==> src/rtl/preg_freelist_if.sv <==
// Shared issue-width constant and the rename/commit-side interface of the
// physical-register free list. With FREELIST_STATS_EN defined the interface
// also carries the min_free low-water mark.
package core_pkg;
  localparam int ISSUE_WIDTH = 2;
endpackage

interface preg_freelist_if #(
  parameter int NUM_PREGS = 64,
  parameter int ARCH_REGS = 32,
  parameter int ISSUE_W   = core_pkg::ISSUE_WIDTH
);
  localparam int TAG_W    = $clog2(NUM_PREGS);
  localparam int ARCH_W   = $clog2(ARCH_REGS);
  localparam int FL_DEPTH = NUM_PREGS - ARCH_REGS;
  localparam int CNT_W    = $clog2(FL_DEPTH) + 1;

  logic [ISSUE_W-1:0] alloc_req;
  logic               alloc_ok;
  logic [TAG_W-1:0]   alloc_tag [ISSUE_W];
  logic [ISSUE_W-1:0] commit_valid;
  logic [ARCH_W-1:0]  commit_arch_rd [ISSUE_W];
  logic [TAG_W-1:0]   commit_phys_rd [ISSUE_W];
  logic               flush_en;
  logic [CNT_W-1:0]   free_count;
  logic               free_empty;
  logic               overflow_err;
`ifdef FREELIST_STATS_EN
  logic [CNT_W-1:0]   min_free;

  modport master (
    output alloc_req, commit_valid, commit_arch_rd, commit_phys_rd, flush_en,
    input  alloc_ok, alloc_tag, free_count, free_empty, overflow_err, min_free
  );
  modport slave (
    input  alloc_req, commit_valid, commit_arch_rd, commit_phys_rd, flush_en,
    output alloc_ok, alloc_tag, free_count, free_empty, overflow_err, min_free
  );
`else
  modport master (
    output alloc_req, commit_valid, commit_arch_rd, commit_phys_rd, flush_en,
    input  alloc_ok, alloc_tag, free_count, free_empty, overflow_err
  );
  modport slave (
    input  alloc_req, commit_valid, commit_arch_rd, commit_phys_rd, flush_en,
    output alloc_ok, alloc_tag, free_count, free_empty, overflow_err
  );
`endif
endinterface

==> src/rtl/preg_freelist.sv <==
// Physical-register free list plus retirement map table for the 2-wide
// rename/commit path. Rename takes tags from head, commit returns superseded
// tags at tail, and a flush rewinds head to commit_head.
// Optional macro FREELIST_STATS_EN adds the min_free low-water-mark output.
module preg_freelist #(
  parameter int NUM_PREGS = 64,
  parameter int ARCH_REGS = 32,
  parameter int ISSUE_W   = core_pkg::ISSUE_WIDTH
) (
  input logic          clk,
  input logic          reset,
  preg_freelist_if.slave fl
);
  localparam int TAG_W    = $clog2(NUM_PREGS);
  localparam int FL_DEPTH = NUM_PREGS - ARCH_REGS;
  localparam int IDX_W    = $clog2(FL_DEPTH);
  localparam int CNT_W    = IDX_W + 1;

  typedef logic [TAG_W-1:0] preg_tag_t;
  typedef logic [CNT_W-1:0] ptr_t;

  localparam ptr_t           ONE     = ptr_t'(1);
  localparam logic [CNT_W:0] DEPTH_X = (CNT_W + 1)'(FL_DEPTH);

  preg_tag_t fl_mem [FL_DEPTH];
  preg_tag_t rmt    [ARCH_REGS];

  ptr_t head, commit_head, tail;
  ptr_t head_nxt, commit_head_nxt, tail_nxt;
  ptr_t free_cnt, reqs, grant_cnt, rel_cnt, cmt_cnt, wr_ptr;
  logic grant;
  logic overflow_q, overflow_nxt;
  logic [CNT_W:0] fill;
  logic [ISSUE_W-1:0] rel_we, rmt_we;
  logic [IDX_W-1:0]   rel_idx [ISSUE_W];
  preg_tag_t          rel_tag [ISSUE_W];
  preg_tag_t          old_tag;

  // Wrap bit distinguishes a full list (tail-head = FL_DEPTH) from an empty one.
  assign free_cnt        = tail - head;
  assign fl.free_count   = free_cnt;
  assign fl.free_empty   = (free_cnt == '0);
  assign fl.overflow_err = overflow_q;
  assign fl.alloc_ok     = grant;

  // Allocation: all-or-nothing grant, tags compacted in slot order from head.
  // NOTE: every variable gets a default at the top of an always_comb so no
  // path leaves it unassigned and infers a latch.
  always_comb begin
    reqs      = '0;
    grant_cnt = '0;
    for (int i = 0; i < ISSUE_W; i++) reqs = reqs + ptr_t'(fl.alloc_req[i]);
    grant = (reqs <= free_cnt) && !fl.flush_en;
    for (int i = 0; i < ISSUE_W; i++) begin
      fl.alloc_tag[i] = '0;
      if (grant && fl.alloc_req[i]) begin
        fl.alloc_tag[i] = fl_mem[IDX_W'(head + grant_cnt)];
        grant_cnt       = grant_cnt + ONE;
      end
    end
  end

  // Commit: free the superseded tag per slot, forwarding an earlier slot's
  // phys_rd when both slots retire the same architectural register.
  always_comb begin
    rel_cnt      = '0;
    cmt_cnt      = '0;
    wr_ptr       = '0;
    old_tag      = '0;
    fill         = '0;
    overflow_nxt = overflow_q;
    for (int i = 0; i < ISSUE_W; i++) begin
      rel_we[i]  = 1'b0;
      rmt_we[i]  = 1'b0;
      rel_idx[i] = '0;
      rel_tag[i] = '0;
      if (fl.commit_valid[i] && !fl.flush_en) begin
        old_tag = rmt[fl.commit_arch_rd[i]];
        for (int j = 0; j < ISSUE_W; j++) begin
          if (j < i && fl.commit_valid[j] &&
              fl.commit_arch_rd[j] == fl.commit_arch_rd[i])
            old_tag = fl.commit_phys_rd[j];
        end
        rmt_we[i] = 1'b1;
        cmt_cnt   = cmt_cnt + ONE;
        // A release that would push the list past FL_DEPTH is dropped.
        fill = {1'b0, free_cnt} + {1'b0, rel_cnt} + (CNT_W + 1)'(1);
        if (fill > DEPTH_X) begin
          overflow_nxt = 1'b1;
        end else begin
          wr_ptr     = tail + rel_cnt;
          rel_we[i]  = 1'b1;
          rel_idx[i] = IDX_W'(wr_ptr);
          rel_tag[i] = old_tag;
          rel_cnt    = rel_cnt + ONE;
        end
      end
    end
  end

  // Pointer next state: flush rewinds head and overrides alloc and commit.
  always_comb begin
    head_nxt        = head;
    commit_head_nxt = commit_head;
    tail_nxt        = tail;
    if (fl.flush_en) begin
      head_nxt = commit_head;
    end else begin
      if (grant) head_nxt = head + reqs;
      tail_nxt        = tail + rel_cnt;
      commit_head_nxt = commit_head + cmt_cnt;
    end
  end

  // Pointer and sticky-error registers.
  // NOTE: sequential state uses non-blocking assignments so every register
  // samples the pre-edge values regardless of block ordering.
  always_ff @(posedge clk or negedge reset) begin
    if (!reset) begin
      head        <= '0;
      commit_head <= '0;
      tail        <= ptr_t'(FL_DEPTH);
      overflow_q  <= 1'b0;
    end else begin
      head        <= head_nxt;
      commit_head <= commit_head_nxt;
      tail        <= tail_nxt;
      overflow_q  <= overflow_nxt;
    end
  end

  // Free-list storage: released tags written at tail.
  // NOTE: this array is reset because its initial contents (ARCH_REGS+i)
  // are the free tags themselves, not don't-care data.
  always_ff @(posedge clk or negedge reset) begin
    if (!reset) begin
      for (int i = 0; i < FL_DEPTH; i++) fl_mem[i] <= preg_tag_t'(ARCH_REGS + i);
    end else begin
      for (int i = 0; i < ISSUE_W; i++)
        if (rel_we[i]) fl_mem[rel_idx[i]] <= rel_tag[i];
    end
  end

  // Retirement map: later slot wins on a same-register double commit.
  always_ff @(posedge clk or negedge reset) begin
    if (!reset) begin
      for (int a = 0; a < ARCH_REGS; a++) rmt[a] <= preg_tag_t'(a);
    end else begin
      for (int i = 0; i < ISSUE_W; i++)
        if (rmt_we[i]) rmt[fl.commit_arch_rd[i]] <= fl.commit_phys_rd[i];
    end
  end

`ifdef FREELIST_STATS_EN
  ptr_t min_free_q;
  ptr_t next_free;

  assign next_free   = tail_nxt - head_nxt;
  assign fl.min_free = min_free_q;

  // Low-water mark of free_count; flush does not clear it.
  always_ff @(posedge clk or negedge reset) begin
    if (!reset)                     min_free_q <= ptr_t'(FL_DEPTH);
    else if (next_free < min_free_q) min_free_q <= next_free;
  end
`endif

endmodule

==> src/flat_wrapper.sv <==
// flat-port wrapper written by rule: the top's interface ports become plain ports
module preg_freelist_flat 
#(
  parameter int NUM_PREGS = 64,
  parameter int ARCH_REGS = 32,
  parameter int ISSUE_W   = core_pkg::ISSUE_WIDTH
)
  (clk, reset, fl_alloc_req, fl_commit_valid, fl_commit_arch_rd, fl_commit_phys_rd, fl_flush_en, fl_alloc_ok, fl_alloc_tag, fl_free_count, fl_free_empty, fl_overflow_err);
  preg_freelist_if #(.NUM_PREGS(NUM_PREGS), .ARCH_REGS(ARCH_REGS), .ISSUE_W(ISSUE_W)) fl_i ();
  input logic clk;
  input logic reset;
  input wire logic [$bits(fl_i.alloc_req)-1:0] fl_alloc_req;
  input wire logic [$bits(fl_i.commit_valid)-1:0] fl_commit_valid;
  input wire logic [$bits(fl_i.commit_arch_rd)-1:0] fl_commit_arch_rd;
  input wire logic [$bits(fl_i.commit_phys_rd)-1:0] fl_commit_phys_rd;
  input wire logic [$bits(fl_i.flush_en)-1:0] fl_flush_en;
  output wire logic [$bits(fl_i.alloc_ok)-1:0] fl_alloc_ok;
  output wire logic [$bits(fl_i.alloc_tag)-1:0] fl_alloc_tag;
  output wire logic [$bits(fl_i.free_count)-1:0] fl_free_count;
  output wire logic [$bits(fl_i.free_empty)-1:0] fl_free_empty;
  output wire logic [$bits(fl_i.overflow_err)-1:0] fl_overflow_err;
  assign fl_i.alloc_req = fl_alloc_req;
  assign fl_i.commit_valid = fl_commit_valid;
  assign fl_i.commit_arch_rd = {>>{fl_commit_arch_rd}};
  assign fl_i.commit_phys_rd = {>>{fl_commit_phys_rd}};
  assign fl_i.flush_en = fl_flush_en;
  assign fl_alloc_ok = fl_i.alloc_ok;
  assign fl_alloc_tag = {>>{fl_i.alloc_tag}};
  assign fl_free_count = fl_i.free_count;
  assign fl_free_empty = fl_i.free_empty;
  assign fl_overflow_err = fl_i.overflow_err;
  preg_freelist #(.NUM_PREGS(NUM_PREGS), .ARCH_REGS(ARCH_REGS), .ISSUE_W(ISSUE_W)) u_core (.clk(clk), .reset(reset), .fl(fl_i));
endmodule
==> config.mk <==
export PLATFORM = ihp-sg13g2
export DESIGN_NAME = preg_freelist_flat
export DESIGN_NICKNAME = d
export VERILOG_FILES = /design/src/rtl/preg_freelist_if.sv /design/src/rtl/preg_freelist.sv /design/src/flat_wrapper.sv
export SDC_FILE = /design/constraint.sdc
export NUM_CORES = 1
export LEC_CHECK = 0
export CORE_MARGIN = 20
export CORE_UTILIZATION = 45
export DETAILED_ROUTE_END_ITERATION = 7
export DONT_BUFFER_PORTS = 1
export SLEW_MARGIN = 20
export SYNTH_ARGS = -nofsm -noshare
export SYNTH_HDL_FRONTEND = slang
export SYNTH_SLANG_ARGS = --single-unit
==> constraint.sdc <==
create_clock -name clk -period 6.6 [get_ports clk]
set_input_delay 0 -clock clk [delete_from_list [all_inputs] [get_ports clk]]
set_output_delay 0 -clock clk [all_outputs]
set_load 0.02 [all_outputs]
==> results of run 1 <==
[through the flow]
stage | cell area, µm² | setup slack (ns)
after detailed placement | 48500 | 2.80
after CTS | 51900 | 2.42
after global routing | 52900 | 2.07
after floorplan | 50100 | 4.21
final | 53000 | 2.31
after global placement | 48500 | 2.94
[state kept, by name, indices dropped and copies added (netlist names)]
signal,cells
u_core.rmt,192
u_core.head,6
u_core.fl_mem,192
u_core.fl.overflow_err,1
u_core.commit_head,6
u_core.tail,6
[layout make-up]
type | instances | area, µm²
Multi-Input combinational cell | 2270 | 26200
Clock buffer | 65 | 2950
Inverter | 157 | 862
Fill cell | 6375 | 56700
Timing Repair Buffer | 392 | 3110
Sequential cell | 403 | 19700
Clock inverter | 2 | 16.3
Antenna cell | 15 | 81.6
[power breakdown]
group	internal, mW	switching (mW)
Combinational	1.51	1.85
Sequential	4.20	0.412
Clock	1.43	0.794
[repair_timing]
action,CTS,global route
endpoints found under the hold margin,204,0
hold buffers,27,0
setup buffers,0,0
[logic make-up (layout without fill, tap and decap cells)]
group / Yosys count / in the layout / synth area share
mux: 289 / 289 / 0.169
simple gates: 1119 / 1119 / 0.180
other cells: 0 / 15 / 0
xor+xnor: 43 / 43 / 0.0124
buf+inv: 548 / 616 / 0.0836
flops: 403 / 403 / 0.394
compound gates: 819 / 819 / 0.162
[placed cells by master (no fill, tap or decap), types with 44 or more instances in the layout]
cell / netlist / layout
a22oi_1: 78 / 78
nor2_1: 380 / 380
a221oi_1: 78 / 78
o21ai_1: 275 / 275
buf_16: 1 / 65
mux2_1: 127 / 127
a21oi_1: 359 / 359
nor3_1: 60 / 60
inv_1: 153 / 154
nor2b_1: 126 / 126
dfrbpq_1: 403 / 403
mux4_1: 161 / 161
nand2b_1: 44 / 44
buf_1: 290 / 364
nand2_1: 353 / 353
[layer usage]
| metal | part of all wire | vias up |
|---|---|---|
| Metal5 | 0.0042 | - |
| Metal2 | 0.45 | 12500 |
| Metal1 | - | 11800 |
| Metal3 | 0.46 | 1531 |
| Metal4 | 0.089 | 54 |
[path summary, 6_finish.rpt]
kind | from | endpoint | slack (ns) | depth (start not counted)
hold / removal | fl_commit_arch_rd[9] | u_core.rmt[86]$_DFF_PN0_ | 0.07 | 4
setup reg to reg | u_core.tail[0]$_DFFE_PN0N_ | u_core.fl_mem[129]$_DFF_PN1_ | 3.07 | 15
hold reg to reg | u_core.commit_head[5]$_DFFE_PN0N_ | u_core.commit_head[5]$_DFFE_PN0N_ | 0.28 | 1
max in group asynchronous | reset | u_core.fl_mem[166]$_DFF_PN0_ | 5.29 | 6
setup / recovery | u_core.tail[0]$_DFFE_PN0N_ | fl_alloc_tag[5] | 2.31 | 14
min in group asynchronous | reset | u_core.fl_mem[28]$_DFF_PN1_ | 0.43 | 3
[worst max-delay path, cell delays in order (launching register included)]
cell and delay, ns:
dfrbpq_1 0.24, buf_1 0.15, nand2b_2 0.18, a221oi_1 0.30, or4_1 0.19, mux2_2 0.12, nand4_1 0.34, a221oi_1 0.75
buf_1 0.31, buf_1 0.24, buf_1 0.25, mux2_1 0.21, a221oi_1 0.16, a22oi_1 0.12, a221oi_1 0.44
==> flow_metrics.py, run 1 <==
metrics = {
    "drt": {
        "drt-pass1-iter-count": 5,
        "wl_metal2_mm": 62.2,
        "drtIter0Drc": 2244,
        "route.metal4.wl_mm": 12.4,
        "metal3_length_mm": 63.9,
        "wl_per_cell_um": 42.1,
        "vias_per_cell": 7.84,
        "drtAntennaViolNets": 0,
        "drc": 0,
        "routed_wl_mm": 139,
        "via_count": 25900,
    },
    "critical_path": {
        "worstPathArrival_ns": 4.29,
        "worstSetupPathType": "reg2out",
        "cp_max_fo": 8,
        "worst_setup_path_start_kind": "flop",
        "cp.required_ns": 6.60,
        "end_kind": "output port",
    },
    "cells_and_area": {
        "drive_above_1_share": 0.0277,
        "utilization": 0.483,
        "fin_nets": 3313,
        "stdcell_count": 3304,
        "area_growth_pct": 5.63,
    },
    "min_path": {
        "worstHoldPathType": "in2reg",
    },
    "synth": {
        "ys.warnings.count": 1,
        "yosysUniqueCellTypes": 38,
        "synth_top_area_frac": 0.394,
        "ys_ff_latch": 403,
        "netlist_instances": 3221,
        "netlist_area_um2": 50100,
        "syn_avg_cell_area_um2": 15.6,
        "synth_flop_cell": "dfrbpq_1",
        "syn-num-nets": 3250,
        "yosys-top-cells-count": "dfrbpq_1 (403), nor2_1 (380), a21oi_1 (359)",
        "synth_most_common_cell": "dfrbpq_1",
        "yosys-top-cells-area": "dfrbpq_1 (39%), mux4_1 (12%), a21oi_1 (6.5%), nor2_1 (5.5%), nand2_1 (5.1%)",
        "ys_seq_area_frac": 0.394,
        "synth.largest_area_cell": "dfrbpq_1",
    },
    "timing": {
        "slew_violations": 0,
        "min_period_ns": 4.29,
        "final.setup.tns_ns": 0,
        "max_freq_ghz": 0.233,
        "holdWs_ns": 0.0693,
        "finalCritPeriodShare": 0.649,
        "drv_fanout": 0,
        "maxSlewHeadroom": 0.600,
        "worstMarginPinSlew_ns": 1.00,
        "hold_violations": 0,
        "rsz0062_at_grt": "no",
        "setup_viol": 0,
        "finClkSkew_ns": 0.00965,
    },
    "power_and_ir_drop": {
        "power.total_mw": 10.2,
        "power_density_nw_per_um2": 193,
        "p_leak_nw": 3820,
        "irDropWorstVdd_mv": 3.52,
    },
    "floorplan": {
        "die_x_um": 374,
        "die_area_um2": 140000,
        "die_y_um": 374,
        "n_tap_cell": 0,
        "io_pins": 50,
        "initial_utilization": 0.457,
        "row_count": 87,
        "core_area_um2": 110000,
    },
    "grt": {
        "top_usage_layer": "Metal2",
        "grt_max_degree": 404,
        "grt_pass1_vias": 23600,
        "grt_usage": 0.120,
        "overflow": 0,
        "grt.metal2_usage": 0.282,
        "metal4_usage": 0.00794,
        "grtUsagemetal3": 0.197,
        "grt_first_pass_wirelength_mm": 191,
        "antenna_found_initial": 2,
    },
    "placed_design": {
        "gp_congestion": 0.580,
        "dp_hpwl_mm": 92.3,
        "io_buffers": 0,
        "place_inst": 3058,
    },
    "clock_network": {
        "cts-root-buf": "buf_16",
        "cts_tree": "built",
        "clock_sinks": 403,
        "cts.path.max_buffers": 3,
        "ctsHtreeMaxLevel": 3,
        "cts_resized": 0,
        "clk_latency_ns": 0.29,
        "clkTransAtPathRegs_ns": 0.03,
        "cts_buffers": 60,
    },
    "status": {
        "outcome": "finished clean",
    },
    "run": {
        "cap_violations": 0,
    },
}
(Power assumes the default switching activity.)
==> run 2, diff against run 1 <==
- clock period: 6.6 -> 3.9 ns (I/O delays scaled with it)
==> run 2 against run 1 <==
Against the previous run: first-iteration DRC count barely moved; non-clock buffer count rose by 26; final cell count rose by 0.48%; sequential share of layout area fell by 0.12 points; total power rose by 70%; sequential cell count did not move; clock power rose by 69%; core utilization rose by 0.16 points; via count rose by 0.55%; global-route usage fell by 0.098 points.
==> flow_metrics.py, run 2 (synthesis gave the netlist of run 1 again) <==
metrics = {
    "status": {
        "outcome": "finished clean",
    },
    "grt": {
        "overflow": 0,
        "grt_max_degree": 404,
        "antenna_found_initial": 3,
        "grt_pass1_vias": 23600,
        "grt_first_pass_wirelength_mm": 190,
        "grt_usage": 0.119,
    },
    "power_and_ir_drop": {
        "p_leak_nw": 3840,
        "irDropWorstVdd_mv": 5.79,
        "power_density_nw_per_um2": 326,
        "power.total_mw": 17.3,
    },
    "timing": {
        "final.setup.tns_ns": 0,
        "worstMarginPinSlew_ns": 1.06,
        "finalCritPeriodShare": 0.926,
        "hold_violations": 0,
        "min_period_ns": 3.61,
        "max_freq_ghz": 0.277,
        "maxSlewHeadroom": 0.577,
        "drv_fanout": 0,
        "slew_violations": 0,
        "rsz0062_at_grt": "no",
        "finClkSkew_ns": 0.0113,
        "setup_viol": 0,
    },
    "clock_network": {
        "cts.path.max_buffers": 3,
        "postCtsSetupBuffers": 0,
        "ctsHtreeMaxLevel": 3,
        "clock_sinks": 403,
        "cts_buffers": 60,
        "clkTransAtPathRegs_ns": 0.03,
        "clk_latency_ns": 0.30,
        "cts-root-buf": "buf_16",
        "cts_tree": "built",
    },
    "cells_and_area": {
        "area_growth_pct": 5.98,
        "fin_nets": 3339,
        "reg.largest.list": "u_core.fl_mem x192, u_core.rmt x192",
        "layout_common_cells": "dfrbpq_1 (403), buf_1 (381), nor2_1 (380), a21oi_1 (359), nand2_1 (353)",
        "final_common_cell": "dfrbpq_1",
        "drive_above_1_share": 0.0308,
    },
    "drt": {
        "route.metal4.wl_mm": 12.2,
        "vias_per_cell": 7.84,
        "drc": 0,
        "drt-pass1-iter-count": 5,
        "routed_wl_mm": 138,
        "wl_metal2_mm": 61.6,
        "wl_per_cell_um": 41.6,
        "drtIter0Drc": 2243,
        "metal3_length_mm": 63.4,
        "drtAntennaViolNets": 0,
        "via_count": 26000,
    },
    "critical_path": {
        "worstSetupPathType": "reg2out",
        "cp.required_ns": 3.90,
        "reg2reg_from": "u_core.tail[0]$_DFFE_PN0N_",
        "end_kind": "output port",
        "worstSetupStartpoint": "u_core.tail[0]$_DFFE_PN0N_",
        "worstPathArrival_ns": 3.61,
        "worst_setup_path_start_kind": "flop",
        "r2r_end": "u_core.fl_mem[90]$_DFF_PN0_",
        "ff2ff_setup_slack_ns": 0.56,
        "crit_path_end": "fl_alloc_tag[2]",
        "reg2regPathDepth": 15,
        "cp_max_fo": 8,
    },
    "placed_design": {
        "dp_hpwl_mm": 93.8,
        "gp_congestion": 0.570,
        "io_buffers": 0,
    },
    "min_path": {
        "worstHoldPathType": "in2reg",
    },
    "floorplan": {
        "die_area_um2": 140000,
        "initial_utilization": 0.457,
        "die_x_um": 374,
        "core_area_um2": 110000,
        "io_pins": 50,
        "die_y_um": 374,
        "row_count": 87,
        "n_tap_cell": 0,
    },
    "run": {
        "cap_violations": 0,
    },
}
[run 2: changes by cell type in the layout (fill, tap and decap cells not counted), sizes merged]
cell and change:
dlygate4sd3 -1, antennanp -10, buf +28, inv -1
[run 2: where the power goes]
| group | total (mW) | internal, mW | switching, mW |
|---|---|---|---|
| Sequential | 7.82 | 7.11 | 0.712 |
| Clock | 3.77 | 2.44 | 1.32 |
| Combinational | 5.73 | 2.61 | 3.12 |
| Total | 17.3 | 12.2 | 5.16 |
[run 2: worst max-delay path: stages, from the launching register on]
cell and delay (ns):
dfrbpq_1 0.23, buf_1 0.15, nand2b_2 0.19, a221oi_1 0.26, or4_1 0.18, mux2_2 0.14, nand4_1 0.14, buf_1 0.16
a221oi_1 0.50, buf_2 0.25, buf_1 0.23, and2_1 0.14, nor3_1 0.04, nor4_1 0.21, nor2_1 0.09, a221oi_1 0.24
buf_2 0.18
[run 2: worst min path at each step]
stage,startpoint,end,cells past startpoint
after detailed placement,fl_commit_phys_rd[2],u_core.rmt[20]$_DFF_PN1_,1
final,fl_commit_valid[1],u_core.tail[0]$_DFFE_PN0N_,3
after CTS,fl_commit_valid[1],u_core.tail[0]$_DFFE_PN0N_,3
after floorplan,reset,u_core.commit_head[0]$_DFFE_PN0N_,0
after global routing,fl_commit_valid[1],u_core.tail[0]$_DFFE_PN0N_,3
after global placement,fl_commit_phys_rd[2],u_core.rmt[20]$_DFF_PN1_,1
[run 2: area by class of cell]
cell class | instances | area [µm²]
clock buffer | 66 | 2970
multi-input combinational | 2270 | 26200
antenna | 5 | 27.2
fill | 6277 | 56600
timing repair buffer | 418 | 3320
sequential | 403 | 19700
inverter | 157 | 862
clock inverter | 1 | 7.26
[run 2: timing repair]
action / 4_1_cts / 5_1_grt
gates resized for setup: 0 / 0
setup endpoints to repair: 0 / 0
endpoints found under the hold margin: 207 / 0
hold buffers: 26 / 0
[run 2: layer usage]
layer / share of wire / GRT usage
Metal2: 0.45 / 0.282
Metal3: 0.46 / 0.194
Metal4: 0.088 / 0.00682
Metal5: 0.0063 / 0.000638
[run 2: metrics by stage]
step	std cells	setup slack (ns)	utilization	area [µm²]	hold slack (ns)
2_1_floorplan	3221	1.51	-	50100	0.0970
3_3_place_gp	3084	0.760	0.444	48700	0.101
3_5_place_dp	3085	0.664	0.444	48700	0.101
4_1_cts	3178	0.376	0.475	52100	0.0130
5_1_grt	3318	0.0554	0.484	53100	0.0390
6_report	3320	0.289	0.484	53100	0.0602
==> run 3, diff against run 2 <==
- BUFFER_PORTS_ARGS: unset -> -buffer_cell sg13g2_buf_2
- DONT_BUFFER_PORTS: 1 -> unset
==> run 3 against run 2 <==
Against the previous run: final area rose by 0.51%; critical path depth did not move; non-clock buffer count rose by 41.
==> flow_metrics.py, run 3 (synthesis gave the netlist of run 1 again) <==
metrics = {
    "critical_path": {
        "path_buf_inv": 6,
        "reg2regPathDepth": 14,
        "worstPathArrival_ns": 3.54,
        "r2r_end": "u_core.fl_mem[69]$_DFF_PN0_",
        "reg2reg_from": "u_core.head[1]$_DFFE_PN0P_",
        "worstSetupPathType": "reg2out",
        "crit_chain": "buf_1, inv_2, a221oi_1, or4_1, mux2_2, nand4_1, a221oi_1, buf_8, buf_1, buf_2, mux2_1, o21ai_1, nor3_1, a21o_1, a221oi_1, buf_2",
        "cpMostUsedCell": "a221oi_1",
        "ff2ff_setup_slack_ns": 0.72,
        "cpPeakStageDelay_ns": 0.54,
        "crit_family": "compound AO/OA/AOI/OAI gates",
        "slowest_stage": "a221oi_1",
        "cp.required_ns": 3.90,
        "worst_setup_path_start_kind": "flop",
        "cp_max_fo": 8,
        "end_kind": "output port",
    },
    "floorplan": {
        "n_tap_cell": 0,
        "io_pins": 50,
        "die_area_um2": 140000,
        "core_area_um2": 110000,
        "row_count": 87,
        "initial_utilization": 0.457,
        "die_x_um": 374,
        "die_y_um": 374,
    },
    "drt": {
        "vias_per_cell": 7.71,
        "routed_wl_mm": 134,
        "via_count": 25900,
        "drt-pass1-iter-count": 5,
        "drtIter0Drc": 2216,
        "drtAntennaViolNets": 0,
        "wl_per_cell_um": 40.0,
        "drc": 0,
    },
    "grt": {
        "overflow": 0,
        "antenna_found_initial": 0,
        "grt_usage": 0.123,
        "grt_first_pass_wirelength_mm": 196,
        "grt_pass1_vias": 24600,
        "grt_max_degree": 9,
    },
    "timing": {
        "finalCritPeriodShare": 0.908,
        "setup_viol": 0,
        "finClkSkew_ns": 0.0109,
        "final.setup.tns_ns": 0,
        "max_freq_ghz": 0.282,
        "hold_violations": 0,
        "fin_ws_ns": 0.358,
        "min_period_ns": 3.54,
        "slew_violations": 0,
        "maxSlewHeadroom": 0.683,
        "worstMarginPinSlew_ns": 0.794,
        "drv_fanout": 0,
        "rsz0062_at_grt": "no",
        "holdWs_ns": 0.0305,
    },
    "cells_and_area": {
        "final_common_cell": "dfrbpq_1",
        "area_growth_pct": 6.51,
        "fin_nets": 3380,
        "postLayoutCellArea_um2": 53400,
        "drive_above_1_share": 0.0453,
        "layout_common_cells": "dfrbpq_1 (403), buf_1 (382), nor2_1 (380), a21oi_1 (359), nand2_1 (353)",
        "fillers": 6316,
        "stdcell_count": 3355,
        "utilization": 0.487,
        "reg.largest.list": "u_core.fl_mem x192, u_core.rmt x192",
        "diodes": 0,
    },
    "clock_network": {
        "clock_sinks": 403,
        "cts_buffers": 60,
        "clkTransAtPathRegs_ns": 0.02,
        "cts_resized": 0,
        "cts_tree": "built",
        "clk_latency_ns": 0.30,
        "cts.path.max_buffers": 3,
        "cts-root-buf": "buf_16",
        "ctsHtreeMaxLevel": 3,
    },
    "min_path": {
        "worstHoldPathType": "in2async",
    },
    "status": {
        "outcome": "finished clean",
    },
    "power_and_ir_drop": {
        "irDropWorstVdd_mv": 7.11,
        "power.total_mw": 17.4,
        "power_density_nw_per_um2": 326,
        "p_leak_nw": 3810,
    },
    "placed_design": {
        "gp_congestion": 0.596,
        "dpl_cell_area_um2": 50200,
        "place_ws_ns": 0.780,
        "place_inst": 3274,
        "dp_hpwl_mm": 106,
        "io_buffers": 49,
    },
    "run": {
        "cap_violations": 0,
    },
}
[run 3: cell count changes in the layout (fill, tap and decap cells not counted), sizes merged]
cell / before / now
inv: 158 / 157
buf: 458 / 510
dlygate4sd3: 26 / 15
antennanp: 5 / 0
[run 3: how the worst max path moves through the flow]
stage	cells past startpoint	slack, ns	from	endpoint
detailed placement	15	0.78	u_core.tail[0]$_DFFE_PN0N_	fl_alloc_tag[3]
CTS	15	0.39	u_core.tail[0]$_DFFE_PN0N_	fl_alloc_tag[3]
floorplan	18	1.51	u_core.tail[0]$_DFFE_PN0N_	fl_alloc_tag[3]
global route	16	0.10	u_core.head[1]$_DFFE_PN0P_	fl_alloc_tag[3]
finish	16	0.36	u_core.head[1]$_DFFE_PN0P_	fl_alloc_tag[3]
global placement	16	0.93	u_core.head[1]$_DFFE_PN0P_	fl_alloc_tag[3]
[run 3: power breakdown]
group	total (mW)	internal [mW]	switching, mW
clock	3.76	2.46	1.30
combinational	5.81	2.64	3.16
sequential	7.82	7.11	0.706
total	17.4	12.2	5.17
[run 3: worst register-to-register path, stage by stage, from the launching register on]
cell,delay (ns)
dfrbpq_1,0.21
buf_1,0.18
inv_2,0.09
a221oi_1,0.18
or4_1,0.18
mux2_2,0.14
buf_1,0.14
nand4_1,0.39
xnor2_1,0.15
and2_1,0.19
nand2_1,0.34
nor2_1,0.45
nor2_1,0.19
a221oi_1,0.17
inv_1,0.05
[run 3: cell type report]
| class | instances | area, µm² | share of cell area |
|---|---|---|---|
| Timing Repair Buffer | 459 | 3600 | 0.0674 |
| Multi-Input combinational cell | 2270 | 26200 | 0.491 |
| Clock buffer | 66 | 2990 | 0.0561 |
| Sequential cell | 403 | 19700 | 0.370 |
| Inverter | 157 | 862 | 0.0161 |
[run 3: timing repair]
action,4_1_cts,5_1_grt
setup buffers,0,0
hold endpoints to repair,43,0
hold buffers,15,0
[run 3: per-layer routing]
metal   vias up  wire, µm  global-route usage
Metal1    11900         -                   -
Metal2    12500     62000               0.288
Metal3     1434     60100               0.197
Metal4       61     11700              0.0148
Metal5        -       590            0.000883
